--- src/rtl/rr_mux16_1.sv ---
// Round-robin 16-to-1 collector: arbitrates among 16 producer channels and
// captures the winner's word into a single-entry valid/ready output register.
module rr_mux16_1 #(
  parameter int unsigned WIDTH = 16
) (
  input  logic                  clk,
  input  logic                  reset,
  input  logic [15:0]           in_req,
  input  logic [16*WIDTH-1:0]   in_data,
  output logic [15:0]           in_ack,
  output logic [WIDTH-1:0]      out_data,
  output logic [3:0]            out_sel,
  output logic                  out_valid,
  input  logic                  out_ready,
  output logic [15:0]           out_count
);

  localparam int unsigned NCH  = 16;
  localparam int unsigned SELW = 4;
  localparam int unsigned CNTW = 16;

  typedef enum logic {
    EMPTY = 1'b0,
    FULL  = 1'b1
  } state_t;

  state_t            state;
  logic [SELW-1:0]   last;
  logic [SELW-1:0]   win;
  logic [SELW-1:0]   idx;
  logic              found;
  logic              load;
  logic [WIDTH-1:0]  win_data;

  assign out_valid = (state == FULL);

  // Search upward from last+1, wrapping; last itself is examined at the end.
  always_comb begin
    win   = last;
    idx   = last;
    found = 1'b0;
    for (int unsigned i = 1; i <= NCH; i++) begin
      idx = last + SELW'(i);
      if (!found && in_req[idx]) begin
        win   = idx;
        found = 1'b1;
      end
    end
  end

  assign load     = found & (~out_valid | out_ready) & ~reset;
  assign win_data = in_data[win*WIDTH +: WIDTH];

  always_comb begin
    in_ack = '0;
    if (load) in_ack[win] = 1'b1;
  end

  // Output register: a drain and a fresh load may share the same edge.
  always_ff @(posedge clk) begin
    if (reset) begin
      state     <= EMPTY;
      out_data  <= '0;
      out_sel   <= '0;
      out_count <= '0;
      last      <= SELW'(NCH - 1);
    end else begin
      if (out_valid && out_ready) out_count <= out_count + CNTW'(1);
      if (load) begin
        state    <= FULL;
        out_data <= win_data;
        out_sel  <= win;
        last     <= win;
      end else if (out_ready) begin
        state <= EMPTY;
      end
    end
  end

endmodule

--- config.mk ---
export PLATFORM = asap7
export DESIGN_NAME = rr_mux16_1
export DESIGN_NICKNAME = d
export VERILOG_FILES = /design/src/rtl/rr_mux16_1.sv
export SDC_FILE = /design/constraint.sdc
export NUM_CORES = 1
export LEC_CHECK = 0
export BUFFER_PORTS_ARGS = -buffer_cell BUFx2_ASAP7_75t_R
export CAP_MARGIN = 30
export CORE_MARGIN = 2
export CORE_UTILIZATION = 59
export CORNER = BC
export DETAILED_ROUTE_END_ITERATION = 10
export GPL_ROUTABILITY_DRIVEN = 0
export PLACE_DENSITY = 0.89
export SYNTH_ARGS = -nofsm -noshare
export SYNTH_HDL_FRONTEND = slang
export SYNTH_SLANG_ARGS = --single-unit
--- constraint.sdc ---
# times in ps, capacitances in fF
create_clock -name clk -period 740 [get_ports clk]
set_input_delay 37 -clock clk [delete_from_list [all_inputs] [get_ports clk]]
set_output_delay 37 -clock clk [all_outputs]
set_load 10 [all_outputs]
==> Word level (Yosys, flattened, before mapping) <==
Cells that the tools add are included.
{ "totals": {"register_bits": 41, "latchBits": 0, "ramBits": 0, "rom_bits": 0, "n_memories": 0} }
{ "op_classes": {"addsub": 16, "mul": 0, "n_div": 0, "n_lt_le_gt_ge": 18, "n_eq_ne": 0, "shift": 1, "n_mux": 69, "bitwise_logic": 5, "reduce_logical": 33} }
{ "op_table": {"columns": ["cell", "count"], "rows": [
  ["variable part select 256 x 9 -> 16 bit", 1],
  ["< comparator 4 x 5 -> 1 bit (second input constant)", 17],
  ["binary-select mux 1 bit (select 4 bit)", 16],
  ["two-way mux 4 bit", 16],
  ["two-way mux 1 bit", 35],
  ["adder 4 bit (second input constant)", 8],
  ["logical AND 1 bit", 17],
  ["adder 16 x 1 -> 16 bit (second input constant)", 1],
  ["adder 4 x 3 -> 4 bit (second input constant)", 4],
  ["two-way mux 16 bit", 1],
  ["logical NOT 1 bit", 15],
  ["adder 4 x 2 -> 4 bit (second input constant)", 2],
  ["adder 4 x 1 -> 4 bit (second input constant)", 1],
  ["demux 1 bit (select 4 bit)", 1],
  [">= comparator 4 x 1 -> 1 bit (second input constant)", 1],
  ["AND 1 bit", 2],
  ["NOT 1 bit", 2],
  ["nonzero test 2 bit", 1],
  ["bitwise OR 1 bit", 1]
]} }

==> Depth between registers and ports, before layout <==
Gate-level depths: netlist (run 1).
{ "logic_depth": {"word_depth": 54, "mapped_depth": 18} }

==> Worst setup path after synthesis (run 1) <==
OpenSTA, ideal clock, no wires.
{ "synth_timing": {"kind": "reg2out", "startpoint": "reg last[1]", "endpoint": "out in_ack[10]", "arrival_time_ps": 426.7, "required_time_ps": 703.0, "path_slack_ps": 276.3, "path_stages_with_launch": 16, "n_path_buf": 4, "cell_sequence": "DFFHQNx1 -> BUFx6f -> BUFx6f -> OR2x6 -> XNOR2x1 -> OR3x1 -> NAND3x1 -> AOI211x1 -> NAND3x2 -> AO211x2 -> AND5x2 -> AO21x2 -> BUFx3 -> BUFx2 -> AND3x1 -> AND3x1"} }
{ "synth_via": {"elab_chain_cells": 54} }
{ "synth_lines": {"columns": ["element", "line_no", "source"], "rows": [
  ["start: declaration", "28", "logic [SELW-1:0] last;"],
  ["start signal: assignment", "66", "last <= SELW'(NCH - 1);"],
  ["start signal: assignment", "73", "last <= win;"],
  ["adder 4 x 1 -> 4 bit", "43", "idx = last + SELW'(i);"],
  ["binary-select mux 1 bit (select 4 bit)", "44", "if (!found && in_req[idx]) begin"],
  ["two-way mux 1 bit (not written as such)", "44", null],
  ["two-way mux 1 bit", "44", null],
  ["logical NOT 1 bit", "44", null],
  ["logical AND 1 bit", "44", null],
  ["two-way mux 1 bit", "44", null],
  ["logical NOT 1 bit", "44", null],
  ["(+38 left out)", null, null],
  ["logical NOT 1 bit", "44", null],
  ["logical AND 1 bit", "44", null],
  ["two-way mux 4 bit", "44", null],
  ["< comparator 4 x 5 -> 1 bit (not written as such) or >= comparator 4 x 1 -> 1 bit (tied branches)", "56", "if (load) in_ack[win] = 1'b1;"],
  ["logical AND 1 bit (not written as such)", "56", null],
  ["two-way mux 1 bit (not written as such)", "56", null],
  ["demux 1 bit (select 4 bit)", "56", null],
  ["two-way mux 16 bit *", "56", null],
  ["end: declaration", "10", "output logic [15:0] in_ack,"]
]} }
Mark *: on every way between the ends. The rest lies on a longest branch, timed or not. The select of a mux whose other input is x is not followed.

==> Final worst setup path (run 1) <==
Same ends and word-level chain as after synthesis.

==> out/results.tsv, run 1 <==
metric	value	unit
final_common_cell	BUFx2	
die_x	19.2	um
seqCellArea	12.0	um2
dr.pass1.iters	4	
place.detailed.hpwl	3620	um
postCtsSetupBuffers	0	
grtUsageTotal	0.135	
route.detailed.drc	0	
finalCriticalPeriod	636	ps
cp_max_fo	55	
vias	13900	
hold_class	primary input to flip-flop	
clk_path_buf_depth	2	
wl_per_cell	2.62	um
root_buffer	BUFx4	
grt_pass1_wl	6480	um
ys_types	44	
syn-num-nets	1623	
dieHeight	19.2	um
detailroute.wirelength.m4	916	um
synth_cells	1348	
placedCellCount	1687	
synth-seq-area-share	0.0876	
core-area	225	um2
io_buffers	327	
cts_resized	0	
die_area	369	um2
finalMaxSlewViolations	0	
worstHoldStart	reset	
m2_length	1380	um
max_cap_viol_count	0	
antennaDiodeCount	0	
multi_input_area	111	um2
ys_ff_latch	41	
clock_skew	2.37	ps
place_area	156	um2
ant_nets	0	
stdcell_count	1696	
synthToLayoutAreaGrowth	15.4	%
clock_latency	43	ps
rows	55	
fmax	1570	MHz
syn-cell-area	137	um2
cp-end-kind	output pin	
cts_inserted_buffers	5	
final_cell_mix	BUFx2 (327), NAND2x1 (326), AO21x1 (157), AND3x1 (123), INVx1 (98)	
max_slew_margin	0.149	
finalCritPeriodShare	0.859	
holdBufCountCts	0	
rsz0062_at_grt	no	
yosysWarnings	1	
cts_tree	done	
crit_path_start_kind	flip-flop	
path_clk_slew	19	ps
viasPerCell	8.18	
design_area	158	um2
outcome	complete, no violations	
avgSynthCellArea	0.101	um2
grt_start_max_net_pins	84	
clock_sinks	41	
overflow	0	
final-hold-violation-count	0	
dr.first_iter.drc_count	548	
r2r_start	last[1]	
fin_setup_tns	0	ps
start_util	0.608	
route.m3.wl	1840	um
routed_wl	4440	um
crit_arrival	599	ps
crit_start	last[1]	
top_level_ports	328	
grt_pass1_vias	11800	
fillers	1260	
setup.worst_path.class	flip-flop to output pin	
h-tree-depth	2	
required	703	ps
drive_gt1_frac	0.353	
worstMarginPinSlew	272	ps
nets	1860	
finalSetupViolations	0	
==> cell usage after synthesis (all sizes together) <==
master	n	area [um2]
NAND2	326	28.5
AO21	158	13.8
AND3	124	10.9
BUF	112	9.16
INV	99	4.33
OR3	79	6.91
OA211	77	8.98
AND2	62	5.42
AOI211	53	9.27
AOI21	43	5.02
DFFHQN	41	12.0
OR4	29	2.96
XNOR2	23	3.73
OA21	20	2.04
OAI21	16	1.87
OR2	14	1.31
NOR3	11	1.90
NOR2	10	0.875
NAND3	9	1.57
OR5	6	0.700
AND5	5	0.758
AND4	4	0.408
AO221	4	0.583
AO32	4	0.467
AOI22	4	0.583
AO22	2	0.262
AOI221	2	0.408
OA222	2	0.350
OA22	2	0.292
OA33	2	0.292
OAI22	2	0.292
AO211	1	0.233
AO31	1	0.233
XOR2	1	0.160
==> state kept, by name (all words and copies together) (netlist names) <==
name	count
last	4
out_count	16
out_data	16
out_sel	4
out_valid	1
==> path summary, 6_finish.rpt <==
kind                                    end  slack [ps]  cells past startpoint
worst min-delay path             out_sel[3]           8                      2
worst max register to register  out_data[0]         134                     15
worst max-delay path             in_ack[10]         104                     13
worst min register to register   out_sel[3]          42                      1
==> critical path, cell delays in order (launching register included) <==
cell	delay (ps)
DFFHQNx1	92
BUFx3	57
NAND2x1	23
OA211x2	28
NOR3x1	19
OR3x1	30
AOI211x1	35
AND5x1	47
AO31x2	31
OR4x1	19
AO21x2	70
AND3x1	41
AND3x1	19
BUFx2	26
==> through the flow <==
stage               setup slack, ps  hold WS, ps  utilization
CTS                             112         6.64        0.701
global placement                159         40.3        0.694
global route                   90.1         7.10        0.702
detailed placement              153         41.4        0.694
finish                          104         7.95        0.702
floorplan                       276         39.1            -
==> per-layer routing <==
layer | part of all wire | vias up | global-route usage
M1 | - | 5192 | -
M2 | 0.31 | 7077 | 0.306
M3 | 0.41 | 1417 | 0.238
M4 | 0.21 | 186 | 0.0723
M5 | 0.068 | 2 | 0.0493
M6 | 0.00045 | 0 | 0
M7 | 0 | - | 0
==> final cells by class <==
| cell class | count | share of cell area |
|---|---|---|
| inverters | 99 | 0.0277 |
| repair buffers | 342 | 0.162 |
| flip-flops and latches | 41 | 0.0760 |
| well taps | 110 | 0.0204 |
| clock buffers | 8 | 0.00897 |
| multi-input cells | 1096 | 0.705 |
==> kinds of logic (layout without fill, tap and decap cells) <==
| logic type | Yosys count | after routing | share of synthesized area |
|---|---|---|---|
| AO/OA/AOI/OAI | 393 | 393 | 0.330 |
| XOR/XNOR | 24 | 24 | 0.0285 |
| buffers and inverters | 211 | 449 | 0.0988 |
| flip-flops | 41 | 41 | 0.0876 |
| AND/OR/NAND/NOR | 679 | 679 | 0.456 |
Power of run 1 is not shown: default switching activity piles up to over one toggle a cycle in this logic, so the estimate is an artifact.
==> run 2, diff against run 1 <==
- REMOVE_ABC_BUFFERS: default -> 1
==> run 2 against run 1 <==
Clock skew rose by 0.10 ps. Die area stayed put. Critical path depth down 1. Fmax up 0.29%. Highest routed layer unchanged.
==> out/results.tsv, run 2 (same netlist as run 1, synthesis figures left out) <==
metric	value	unit	change
final_common_cell	BUFx2		
cts_inserted_buffers	5		unchanged
synthToLayoutAreaGrowth	15.6	%	
design_area	158	um2	+0.18%
place_area	156	um2	+0.36%
timing.final.ws_setup	106	ps	+1.82 ps
max_cap_viol_count	0		unchanged
multi_input_area	111	um2	unchanged
pre_cts_ws	145	ps	-7.74 ps
place.detailed.hpwl	3560	um	-1.8%
worstHoldStart	reset		
grtUsageTotal	0.134		-0.00122
crit_arrival	597	ps	-2 ps
clk_path_buf_depth	2		unchanged
postCtsSetupBuffers	0		unchanged
outcome	complete, no violations		
clock_latency	44	ps	about the same
overflow	0		unchanged
dieHeight	19.2	um	unchanged
r2r_setup_slack	116	ps	-17 ps
post-route-util	0.703		+0.00123
top_level_ports	328		unchanged
routed_wl	4400	um	-0.88%
fillers	1210		-4.0%
core-area	225	um2	unchanged
holdPathEnd	out_sel[3]		
crit_path_start_kind	flip-flop		
grt_pass1_wl	6410	um	-1.1%
max_slew_margin	0.444		+0.295
reg2reg_depth	13		-2
die_x	19.2	um	unchanged
timing.rr.end	out_data[5]		
r2r_start	last[0]		
clock_sinks	41		unchanged
worstMarginPinSlew	178	ps	-94.4 ps
route.detailed.drc	0		unchanged
path_clk_slew	20	ps	about the same
rows	55		unchanged
finalCritPeriodShare	0.856		-0.00246
nets	1863		+0.16%
drive_gt1_frac	0.354		+0.00122
setup.worst_path.class	flip-flop to output pin		
start_util	0.608		unchanged
dr.pass1.iters	4		unchanged
root_buffer	BUFx4		
antennaDiodeCount	0		unchanged
cts_resized	0		unchanged
clock_skew	2.47	ps	+0.104 ps
h-tree-depth	2		unchanged
required	703	ps	about the same
grt_pass1_vias	12100		+2.4%
io_buffers	327		unchanged
fmax	1580	MHz	+0.29%
dr.first_iter.drc_count	526		-4.0%
final_cell_mix	BUFx2 (327), NAND2x1 (326), AO21x1 (157), AND3x1 (123), INVx1 (98)		
top_regs	out_count x16, out_data x16		
finalSetupViolations	0		unchanged
viasPerCell	8.13		-0.62%
holdBufCountCts	0		unchanged
grt_start_max_net_pins	107		+27%
rsz0062_at_grt	no		
cp_max_fo	51		-7.3%
finalCriticalPeriod	634	ps	-1.82 ps
die_area	369	um2	unchanged
cp-end-kind	output pin		
hold_class	primary input to flip-flop		
hold_slack	6.17	ps	-1.78 ps
final-hold-violation-count	0		unchanged
wl_per_cell	2.59	um	-1.1%
cts_tree	done		
finalMaxSlewViolations	0		unchanged
ant_nets	0		unchanged
whs_path_depth	2		unchanged
seqCellArea	12.0	um2	unchanged
vias	13800		-0.44%
run 2: cell types whose count changed in the layout (fill, tap and decap cells not counted), sizes merged:
cell / delta
BUF: +2
INV: +1
run 2: area by class of cell:
type | instances | area share
Clock buffer | 7 | 0.00674
Clock inverter | 1 | 0.000462
Inverter | 99 | 0.0276
Multi-Input combinational cell | 1096 | 0.704
Sequential cell | 41 | 0.0759
Tap cell | 110 | 0.0203
Timing Repair Buffer | 345 | 0.165
run 2: worst max-delay path: stages, from the launching register on:
cell and delay (ps):
DFFHQNx3 92, INVx3 34, OA211x2 44, OR3x1 26, NAND3x1 20, AOI211x1 43, AND3x2 34, OA211x2 34
NOR3x2 36, XNOR2x2 57, OR5x1 42, INVx1 10, BUFx2 27
run 2: per-layer routing:
layer	global-route usage	wire, um	up-vias
M1	-	-	5198
M2	0.279	1270	6967
M3	0.247	1920	1369
M4	0.0656	802	271
M5	0.0688	404	8
M6	0	1	0
M7	0	0	-
run 2: how the worst max path moves through the flow:
stage | start | to | slack (ps)
after global routing | last[1] | in_ack[15] | 93
after floorplan | last[0] | in_ack[12] | -1427
after detailed placement | last[1] | out_data[13] | 145
final | last[0] | in_ack[15] | 106
after global placement | last[1] | out_data[12] | 153
after CTS | last[1] | in_ack[15] | 120
run 2: stage by stage:
step	instances	TNS, ps
floorplan	1236	-53926
global placement	1689	0
detailed placement	1690	0
CTS	1698	0
global route	1699	0
finish	1699	0
Power of run 2 is left out for the same reason.
